--- config.mk ---
export PLATFORM = ihp-sg13g2
export DESIGN_NAME = sipo_word_assembler
export DESIGN_NICKNAME = d
export VERILOG_FILES = /design/src/rtl/sipo_pkg.sv /design/src/rtl/onehot_decoder.sv /design/src/rtl/sipo_word_assembler.sv
export SDC_FILE = /design/constraint.sdc
export NUM_CORES = 1
export LEC_CHECK = 0
export BUFFER_PORTS_ARGS = -buffer_cell sg13g2_buf_1
export CELL_PAD_IN_SITES_DETAIL_PLACEMENT = 1
export CELL_PAD_IN_SITES_GLOBAL_PLACEMENT = 2
export CORE_ASPECT_RATIO = 0.5
export CORE_UTILIZATION = 42
export DETAILED_ROUTE_END_ITERATION = 6
export PLACE_DENSITY = 0.95
export SLEW_MARGIN = 20
export SYNTH_ARGS = -nofsm -noshare
export SYNTH_HDL_FRONTEND = slang
export SYNTH_SLANG_ARGS = --single-unit
--- constraint.sdc ---
create_clock -name CLK -period 4.5 [get_ports CLK]
set_clock_uncertainty 0.2 [all_clocks]
set_input_delay 0.9 -clock CLK [delete_from_list [all_inputs] [get_ports CLK]]
set_output_delay 0.9 -clock CLK [all_outputs]
set_load 0.05 [all_outputs]
--- src/rtl/sipo_pkg.sv ---
// Shared definitions for the serial-in/parallel-out word assembler:
// default index width, derived word width and serial bit-order encoding.
package sipo_pkg;

  localparam int SEL_W_DEF = 5;

  typedef enum logic {
    ORDER_LSB = 1'b0,
    ORDER_MSB = 1'b1
  } bit_order_e;

  function automatic int data_w(input int sel_w);
    return 1 << sel_w;
  endfunction

endpackage

--- src/rtl/onehot_decoder.sv ---
// Combinational binary-to-one-hot decoder; SEL_W-bit select drives a
// 2**SEL_W-bit vector with exactly one bit set.
module onehot_decoder #(
  parameter int SEL_W = 5
) (
  input  logic [SEL_W-1:0]      sel,
  output logic [(2**SEL_W)-1:0] onehot
);

  always_comb begin
    onehot      = '0;
    onehot[sel] = 1'b1;
  end

endmodule

--- src/rtl/sipo_word_assembler.sv ---
// Serial-in/parallel-out word assembler: steers serial bits into an assembly
// register via a registered one-hot enable, hands full words out on valid/ready.
module sipo_word_assembler
  import sipo_pkg::*;
#(
  parameter int SEL_W     = SEL_W_DEF,
  parameter int MSB_FIRST = 0
) (
  input  logic                  CLK,
  input  logic                  RST,
  input  logic                  SIN,
  input  logic                  SIN_VALID,
  output logic                  SIN_READY,
  input  logic                  SYNC,
  output logic [(2**SEL_W)-1:0] POUT,
  output logic                  POUT_VALID,
  input  logic                  POUT_READY,
  output logic [SEL_W-1:0]      BIT_IDX,
  output logic [(2**SEL_W)-1:0] DEC_OUT
);

  localparam int DATA_W = data_w(SEL_W);
  localparam bit_order_e ORDER = (MSB_FIRST != 0) ? ORDER_MSB : ORDER_LSB;
  localparam logic [SEL_W-1:0] IDX_LAST = SEL_W'(DATA_W - 1);
  localparam logic [DATA_W-1:0] DEC_RST =
    (ORDER == ORDER_MSB) ? {1'b1, {(DATA_W-1){1'b0}}} : DATA_W'(1);

  logic [SEL_W-1:0]  idx_p0, idx_nxt, pos_nxt;
  logic [DATA_W-1:0] asm_p0, pout_p0, dec_p0, dec_nxt, merged;
  logic              vld_p0, last, rdy, acc, complete, consume;

  // Stage 0: accept decision, bit merge and next-position decode
  assign last     = (idx_p0 == IDX_LAST);
  assign rdy      = !(last && vld_p0 && !POUT_READY);
  assign acc      = SIN_VALID && rdy;
  // A bit presented together with SYNC is dropped, even on the last position
  assign complete = acc && last && !SYNC;
  assign consume  = vld_p0 && POUT_READY;
  assign merged   = (asm_p0 & ~dec_p0) | (dec_p0 & {DATA_W{SIN}});

  always_comb begin
    idx_nxt = idx_p0;
    if (SYNC)
      idx_nxt = '0;
    else if (acc)
      idx_nxt = idx_p0 + SEL_W'(1);
    pos_nxt = (ORDER == ORDER_MSB) ? ~idx_nxt : idx_nxt;
  end

  onehot_decoder #(.SEL_W(SEL_W)) u_dec (
    .sel    (pos_nxt),
    .onehot (dec_nxt)
  );

  // Stage 0 -> registered state: index, enable, assembly and output hold
  always_ff @(posedge CLK) begin
    if (RST) begin
      idx_p0  <= '0;
      dec_p0  <= DEC_RST;
      asm_p0  <= '0;
      pout_p0 <= '0;
      vld_p0  <= 1'b0;
    end else begin
      idx_p0 <= idx_nxt;
      dec_p0 <= dec_nxt;
      if (SYNC || complete)
        asm_p0 <= '0;
      else if (acc)
        asm_p0 <= merged;
      if (complete)
        pout_p0 <= merged;
      if (complete)
        vld_p0 <= 1'b1;
      else if (consume)
        vld_p0 <= 1'b0;
    end
  end

  assign SIN_READY  = rdy;
  assign POUT       = pout_p0;
  assign POUT_VALID = vld_p0;
  assign BIT_IDX    = idx_p0;
  assign DEC_OUT    = dec_p0;

endmodule

==> results of run 1 <==
path summary, 6_finish.rpt:
check,to,slack [ps],depth (start not counted),startpoint
setup / recovery,SIN_READY,1870,5,POUT_READY
hold / removal,asm_p0[4]$_SDFFE_PP0P_,110,2,asm_p0[4]$_SDFFE_PP0P_
setup reg to reg,POUT[13]$_SDFFE_PP0P_,2500,8,BIT_IDX[1]$_SDFF_PP0_
hold reg to reg,asm_p0[4]$_SDFFE_PP0P_,110,2,asm_p0[4]$_SDFFE_PP0P_
power by group:
part / switching [uW] / internal (uW) / total (uW)
logic: 40.5 / 8.06 / 48.6
registers: 1.15 / 1230 / 1230
clock network: 278 / 539 / 818
worst reg2reg max path, stage by stage, from the launching register on:
cell and delay [ps]:
dfrbpq_1 190, buf_1 160, and4_1 260, nand2_2 120, nor4_2 230, buf_1 280, buf_1 280, nor2_2 80
nor3_2 80
kinds of logic after synthesis:
kind of cell	synth area share, %
and+or+nand+nor	22.4
DFF	55.0
buffers and inverters	7.87
AOI/OAI and AO/OA	7.81
muxes	6.59
xor gates and xnor gates	0.160
other	0.0799
per-stage QoR:
stage          total power (uW)  area, um2  utilization (%)  cells
5_1_grt                    2150      10900             51.7    701
3_5_place_dp               1290      10100             47.9    674
3_3_place_gp               1290      10100             47.9    674
2_1_floorplan              1280       9810                -    602
4_1_cts                    2110      10900             51.7    701
6_report                   2100      10900             51.7    701
layer usage:
metal	global-route usage [%]	share of wire, %	up-vias
Metal1	-	-	2032
Metal2	19.2	56	1758
Metal3	11.7	43	50
Metal4	0	1.7	0
Metal5	0	0	-
cell usage in the layout, fill, tap and decap left out, types with 2 or more instances in the layout:
master / n
a21oi_1: 38
and2_1: 2
and4_1: 2
buf_1: 114
buf_16: 16
dfrbpq_1: 102
inv_1: 48
mux2_1: 33
nand2_1: 7
nand2b_1: 6
nand3_1: 40
nand4_1: 2
nor2_1: 71
nor2_2: 30
nor2b_1: 7
nor3_1: 2
nor3_2: 30
nor4_1: 3
o21ai_1: 39
tiehi: 102
flip-flops by register name (all words and copies together), names as in the netlist:
signal / cells
DEC_OUT: 32
POUT: 32
asm_p0: 32
BIT_IDX: 5
POUT_VALID: 1
layout make-up:
cell class,count,area (um2),area share [%]
Sequential cell,102,5000,45.7
Multi-Input combinational cell,318,3360,30.7
Timing Repair Buffer,114,827,7.57
Clock buffer,17,749,6.85
Tie cell,102,740,6.77
Inverter,38,207,1.89
Clock inverter,10,54.4,0.498
==> flow_metrics.env, run 1 <==
export IMPL_synthFlopType="dfrbpq_1"
export IMPL_wl_metal4_um=310
export IMPL_drive_gt1_share_pct=11.3
export IMPL_cts_resized=0
export IMPL_cts_root_buffer="buf_8"
export IMPL_setup_ws_ps=1870
export IMPL_critical_path_class="in2out"
export IMPL_cpPeakStageDelay_ps=230
export IMPL_clk_pin_slew_ps=30
export IMPL_cts_made_buffers=17
export IMPL_postCtsSetupBuffers=0
export IMPL_num_tap_cells=0
export IMPL_grt_pass1_vias=4158
export IMPL_path_max_fanout=5
export IMPL_ir_drop_mv=1.88
export IMPL_drv_slew=0
export IMPL_rsz0062_at_grt="false"
export IMPL_fanout_violations=1
export IMPL_cts_tree="built"
export IMPL_core_area_um2=21200
export IMPL_worstMarginPinSlew_ps=492
export IMPL_status="finished, violations left"
export IMPL_fill_cells=1432
export IMPL_syn_cell_area_um2=9080
export IMPL_syn_inst=501
export IMPL_route_detailed_drc=0
export IMPL_die_area_um2=33800
export IMPL_cp_slowest_cell="and4_1"
export IMPL_max_freq_ghz=0.380
export IMPL_worstSetupEndpointType="primary output"
export IMPL_first_pass_iters=4
export IMPL_syn_avg_cell_area_um2=18.1
export IMPL_postRouteAntennaNets=0
export IMPL_ys_seq_area_share_pct=55.0
export IMPL_path_cells="buf_1 > nor2b_1 > and4_1 > inv_1 > buf_1"
export IMPL_yosys_top_cells_count="102 x dfrbpq_1, 71 x nor2_1, 40 x nand3_1"
export IMPL_die_y_um=139
export IMPL_cellPowerDensity_nw_per_um2=192
export IMPL_cp_top_family="buffers and inverters"
export IMPL_viasPerCell=5.48
export IMPL_drt_iter0_markers=141
export IMPL_finalHoldViolations=0
export IMPL_yosysTopAreaCell="dfrbpq_1"
export IMPL_synth_most_common_cell="dfrbpq_1"
export IMPL_overflow=0
export IMPL_wl_per_cell_um=26.2
export IMPL_grt_pass1_wl_mm=29.4
export IMPL_ys_warn_count=1
export IMPL_place_congestion=0.477
export IMPL_diodes=0
export IMPL_place_ws_ps=1820
export IMPL_start_kind="input pin"
export IMPL_hold_path_class="reg2reg"
export IMPL_cp_buffers_inverters=3
export IMPL_grt_use_total_pct=7.53
export IMPL_synth_cell_types=30
export IMPL_place_hpwl_mm=14.0
export IMPL_grt_max_degree=17
export IMPL_finalNetCount=699
export IMPL_setup_violations=0
export IMPL_whs_ps=110
export IMPL_wl_metal2_mm=10.2
export IMPL_row_count=27
export IMPL_fin_crit_sh_pct=58.5
export IMPL_p_leak_uw=0.622
export IMPL_cpMostUsedCell="buf_1"
export IMPL_critical_path_arrival_ps=1530
export IMPL_vias=3840
export IMPL_clock_latency_ps=300
export IMPL_fin_crit_ps=2630
export IMPL_ys_seq_elements=102
export IMPL_fp_dieW_um=243
export IMPL_cts_path_max_buffers=2
export IMPL_htree_levels=4
export IMPL_place_port_buffers=76
export IMPL_setup_tns_final_ps=0
export IMPL_yosysTopAreaCellShare_pct=55.0
export IMPL_drt_total_wl_mm=18.3
export IMPL_maxCapViolCount=0
export IMPL_clock_sinks=102
export IMPL_violations="max-fanout violations"
export IMPL_relSlewSlack_pct=80.4
export IMPL_ys_top_cells_by_area="dfrbpq_1 55%, mux2_1 6.6%, nor2_1 5.7%, nor3_2 5.4%, nand3_1 4.0%"
export IMPL_cp_required_ps=3400
export IMPL_io_pins=77
export IMPL_wl_metal3_mm=7.80
export IMPL_ctsHoldBuffers=0
export IMPL_area_growth_pct=20.4
export IMPL_start_util_pct=42.9
export IMPL_antenna_found_initial=0
Power figures use the tool's default switching activity.
==> run 2: changes to the inputs <==
Settings changed: CORE_UTILIZATION 42 to 39, PLACE_DENSITY 0.95 to 0.93.
Clock period 4.5 ns to 2.6 ns, I/O delays scaled along.
==> flow_metrics.env, run 2 (synthesis results as in run 1) <==
export IMPL_status="finished, violations left"
export IMPL_violations="max-fanout violations"
export IMPL_finalHoldViolations=0
export IMPL_grt_pass1_wl_mm=28.9
export IMPL_place_port_buffers=76
export IMPL_io_pins=77
export IMPL_area_growth_pct=21.1
export IMPL_row_count=28
export IMPL_die_area_um2=35800
export IMPL_path_max_fanout=8
export IMPL_rsz0062_at_grt="false"
export IMPL_grt_pass1_vias=4081
export IMPL_cts_made_buffers=17
export IMPL_cp_required_ps=2580
export IMPL_fanout_violations=1
export IMPL_fp_dieW_um=251
export IMPL_drive_gt1_share_pct=12.0
export IMPL_p_leak_uw=0.718
export IMPL_num_tap_cells=0
export IMPL_viasPerCell=5.18
export IMPL_clk_pin_slew_ps=30
export IMPL_drt_total_wl_mm=18.3
export IMPL_place_hpwl_mm=14.2
export IMPL_grt_use_total_pct=7.07
export IMPL_route_detailed_drc=0
export IMPL_cts_resized=0
export IMPL_cts_path_max_buffers=2
export IMPL_cellPowerDensity_nw_per_um2=329
export IMPL_power_internal_uw=3070
export IMPL_cts_root_buffer="buf_8"
export IMPL_fill_cells=1551
export IMPL_ir_drop_mv=4.62
export IMPL_mostFrequentLayoutCell="buf_1"
export IMPL_drv_slew=0
export IMPL_critical_path_class="in2reg"
export IMPL_antenna_found_initial=0
export IMPL_worstMarginPinSlew_ps=494
export IMPL_dp_cells=681
export IMPL_pwr_share_clk_pct=38.9
export IMPL_drt_iter0_markers=103
export IMPL_fin_util_pct=48.2
export IMPL_p_sw_share_pct=15.1
export IMPL_final_cell_mix="115 x buf_1, 102 x dfrbpq_1, 102 x tiehi, 71 x nor2_1, 48 x inv_1"
export IMPL_cpPeakStageDelay_ps=440
export IMPL_postRouteAntennaNets=0
export IMPL_vias=3664
export IMPL_comb_power_share_pct=2.4
export IMPL_worstSetupEndpointType="flip-flop"
export IMPL_wl_per_cell_um=25.8
export IMPL_clock_latency_ps=290
export IMPL_finalNetCount=706
export IMPL_diodes=0
export IMPL_overflow=0
export IMPL_p_seq_share_pct=58.8
export IMPL_fin_crit_ps=2070
export IMPL_grt_max_degree=17
export IMPL_cp_slowest_cell="nand3_1"
export IMPL_path_cells="buf_1 > buf_1 > nand4_1 > nor2_1 > nand3_1 > buf_1 > nor2_1 > nor3_2"
export IMPL_layoutNonFillerInstCount=708
export IMPL_critical_path_arrival_ps=2040
export IMPL_core_area_um2=22800
export IMPL_cts_tree="built"
export IMPL_cp_top_family="simple AND/OR/NAND/NOR gates"
export IMPL_maxCapViolCount=0
export IMPL_cp_buffers_inverters=3
export IMPL_clock_sinks=102
export IMPL_hold_path_class="reg2reg"
export IMPL_place_congestion=0.466
export IMPL_dpl_cell_area_um2=10200
export IMPL_postCtsSetupBuffers=0
export IMPL_cpMostUsedCell="buf_1"
export IMPL_ctsHoldBuffers=0
export IMPL_die_y_um=143
export IMPL_htree_levels=4
export IMPL_first_pass_iters=4
export IMPL_relSlewSlack_pct=80.3
export IMPL_p_switching_uw=547
export IMPL_setup_violations=0
export IMPL_fin_area_um2=11000
export IMPL_max_freq_ghz=0.484
export IMPL_fin_crit_sh_pct=79.5
export IMPL_setup_tns_final_ps=0
export IMPL_start_kind="input pin"
export IMPL_start_util_pct=39.8
==> run 2: cell count changes in the layout (fill, tap and decap cells not counted) <==
cell / delta
buf_2: +6
buf_1: +1
==> run 2: power by group through the flow <==
stage                     clock network (uW)  logic, uW  registers [uW]
final                                   1410       85.9            2130
after global routing                    1500       96.9            2130
after CTS                               1430       83.1            2130
after detailed placement                   0       82.7            2150
after global placement                     0       81.6            2150
after floorplan                            0       58.8            2150
==> run 2: metrics by stage <==
| step | setup slack, ps | power, uW | hold slack, ps |
|---|---|---|---|
| after CTS | 558 | 3640 | 108 |
| after global routing | 417 | 3720 | 120 |
| after detailed placement | 238 | 2230 | 99.5 |
| after global placement | 277 | 2230 | 94.1 |
| final | 533 | 3620 | 107 |
| after floorplan | 824 | 2210 | 82.7 |
==> run 2: final cells by class <==
type | count | area (um2) | area share [%]
Tie cell | 102 | 740 | 6.73
Clock inverter | 10 | 54.4 | 0.495
Inverter | 38 | 207 | 1.88
Multi-Input combinational cell | 318 | 3360 | 30.6
Timing Repair Buffer | 121 | 889 | 8.08
Sequential cell | 102 | 5000 | 45.4
Clock buffer | 17 | 749 | 6.81
==> run 2: path summary, 6_finish.rpt <==
kind	start	to	slack (ps)	cells after the start
worst min register to register	asm_p0[28]$_SDFFE_PP0P_	asm_p0[28]$_SDFFE_PP0P_	110	2
worst min-delay path	asm_p0[28]$_SDFFE_PP0P_	asm_p0[28]$_SDFFE_PP0P_	110	2
worst max-delay path	SIN_VALID	POUT[6]$_SDFFE_PP0P_	530	8
worst max register to register	BIT_IDX[1]$_SDFF_PP0_	POUT[6]$_SDFFE_PP0P_	620	7
==> run 2: worst register-to-register path: stages (launching register included) <==
cell and delay, ps:
dfrbpq_1 190, buf_1 160, nand4_1 300, nor2_1 140, nand3_1 440, buf_1 260, nor2_1 130, nor3_2 50
==> run 2: metal layers <==
layer / vias up / part of all wire, % / global-route usage, % / wire [um]
Metal1: 2046 / - / - / -
Metal2: 1599 / 58 / 18.7 / 10700
Metal3: 19 / 41 / 10.5 / 7450
Metal4: 0 / 0.79 / 0 / 144
Metal5: - / 0 / 0 / 0
==> run 3: changes to the inputs <==
Clock period 2.6 ns to 2.1 ns, I/O delays scaled along.
==> flow_metrics.env, run 3 (synthesis results as in run 1) <==
export IMPL_status="finished, violations left"
export IMPL_violations="max-fanout violations"
export IMPL_cts_made_buffers=17
export IMPL_place_congestion=0.467
export IMPL_area_growth_pct=22.3
export IMPL_fanout_violations=1
export IMPL_grtUsagemetal2_pct=18.6
export IMPL_die_y_um=143
export IMPL_antenna_found_initial=0
export IMPL_hold_path_class="reg2reg"
export IMPL_power_uw=4490
export IMPL_route_detailed_drc=0
export IMPL_clk_pin_slew_ps=30
export IMPL_drive_gt1_share_pct=12.7
export IMPL_cellPowerDensity_nw_per_um2=404
export IMPL_path_cells="and3_1 > and4_1 > inv_1 > buf_1"
export IMPL_cts_root_buffer="buf_8"
export IMPL_drt_total_wl_mm=18.2
export IMPL_grt_max_degree=17
export IMPL_core_area_um2=22800
export IMPL_setup_tns_final_ps=0
export IMPL_place_port_buffers=76
export IMPL_grt_pass1_vias=4167
export IMPL_drt_iter0_markers=240
export IMPL_clock_latency_ps=300
export IMPL_place_hpwl_mm=14.2
export IMPL_top_usage_layer="Metal2"
export IMPL_diodes=0
export IMPL_wl_metal2_mm=10.4
export IMPL_rsz0062_at_grt="false"
export IMPL_start_util_pct=39.8
export IMPL_wl_metal3_mm=7.54
export IMPL_relSlewSlack_pct=85.3
export IMPL_cts_path_max_buffers=2
export IMPL_fin_crit_sh_pct=88.5
export IMPL_fp_dieW_um=251
export IMPL_grt_pass1_wl_mm=28.9
export IMPL_critical_path_class="reg2out"
export IMPL_cts_resized=0
export IMPL_io_pins=77
export IMPL_power_internal_uw=3810
export IMPL_p_seq_share_pct=58.7
export IMPL_maxCapViolCount=0
export IMPL_setup_violations=0
export IMPL_grt_use_total_pct=7.08
export IMPL_grt_util_metal4_pct=0.0627
export IMPL_htree_levels=4
export IMPL_overflow=0
export IMPL_drv_slew=0
export IMPL_finalHoldViolations=0
export IMPL_first_pass_iters=4
export IMPL_mostFrequentLayoutCell="buf_1"
export IMPL_die_area_um2=35800
export IMPL_cp_slowest_cell="dfrbpq_1"
export IMPL_comb_power_share_pct=2.5
export IMPL_clock_sinks=102
export IMPL_cts_tree="built"
export IMPL_postCtsSetupBuffers=0
export IMPL_fin_crit_ps=1860
export IMPL_ctsHoldBuffers=0
export IMPL_metal3_usage_pct=10.6
export IMPL_worstMarginPinSlew_ps=369
export IMPL_cpPeakStageDelay_ps=260
export IMPL_critical_path_arrival_ps=1240
export IMPL_viasPerCell=5.32
export IMPL_max_freq_ghz=0.538
export IMPL_ir_drop_mv=3.96
export IMPL_row_count=28
export IMPL_worstSetupEndpointType="primary output"
export IMPL_finalNetCount=713
export IMPL_p_switching_uw=676
export IMPL_postRouteAntennaNets=0
export IMPL_wl_per_cell_um=25.5
export IMPL_path_max_fanout=7
export IMPL_cp_top_family="simple AND/OR/NAND/NOR gates"
export IMPL_wl_metal4_um=286
export IMPL_vias=3802
export IMPL_start_kind="flip-flop"
export IMPL_final_cell_mix="116 x buf_1, 102 x dfrbpq_1, 102 x tiehi, 71 x nor2_1, 48 x inv_1"
export IMPL_p_leak_uw=0.715
export IMPL_fill_cells=1557
export IMPL_cp_required_ps=1480
export IMPL_pwr_share_clk_pct=38.8
export IMPL_cp_buffers_inverters=2
export IMPL_p_sw_share_pct=15.1
export IMPL_num_tap_cells=0
==> run 3: worst reg2reg max path, stage delays in order (launching register included) <==
cell and delay (ps):
dfrbpq_1 260, and3_1 150, and4_1 240, inv_1 100
nand2_1 220, buf_8 160, buf_1 100, o21ai_1 70
a21oi_1 90
==> run 3: final cells by class <==
type / instances / area [um2] / share of cell area, %
flip-flops and latches: 102 / 5000 / 45.0
multi-input cells: 318 / 3360 / 30.3
repair buffers: 128 / 994 / 8.96
clock buffers: 17 / 749 / 6.75
tie cells: 102 / 740 / 6.67
inverters: 38 / 207 / 1.86
clock inverters: 10 / 54.4 / 0.490
==> run 3: per-layer routing <==
metal   share of wire, %  vias up
Metal5                 0        -
Metal4               1.6        0
Metal3                41       40
Metal2                57     1699
Metal1                 -     2063
==> run 3: final timing paths <==
kind / start / cells past startpoint / slack [ps] / end
hold / removal: asm_p0[0]$_SDFFE_PP0P_ / 2 / 110 / asm_p0[0]$_SDFFE_PP0P_
setup / recovery: BIT_IDX[3]$_SDFF_PP0_ / 4 / 240 / SIN_READY
setup reg to reg: BIT_IDX[3]$_SDFF_PP0_ / 8 / 400 / asm_p0[11]$_SDFFE_PP0P_
hold reg to reg: asm_p0[0]$_SDFFE_PP0P_ / 2 / 110 / asm_p0[0]$_SDFFE_PP0P_
==> run 3: stage by stage <==
stage | utilization [%] | instance area [um2] | hold slack, ps | setup WS (ps) | instances
after detailed placement | 45.1 | 10300 | 97.4 | 176 | 688
after global routing | 48.7 | 11100 | 126 | 160 | 715
after floorplan | - | 9810 | 82.7 | 361 | 602
after global placement | 45.1 | 10300 | 89.8 | 271 | 688
after CTS | 48.7 | 11100 | 106 | 234 | 715
final | 48.7 | 11100 | 106 | 242 | 715
==> run 3: power by group through the flow <==
stage,registers [uW],logic (uW),clock network [uW]
after global placement,2660,108,0
final,2630,112,1740
after global routing,2630,128,1850
after CTS,2630,110,1770
after floorplan,2660,72.8,0
after detailed placement,2660,109,0
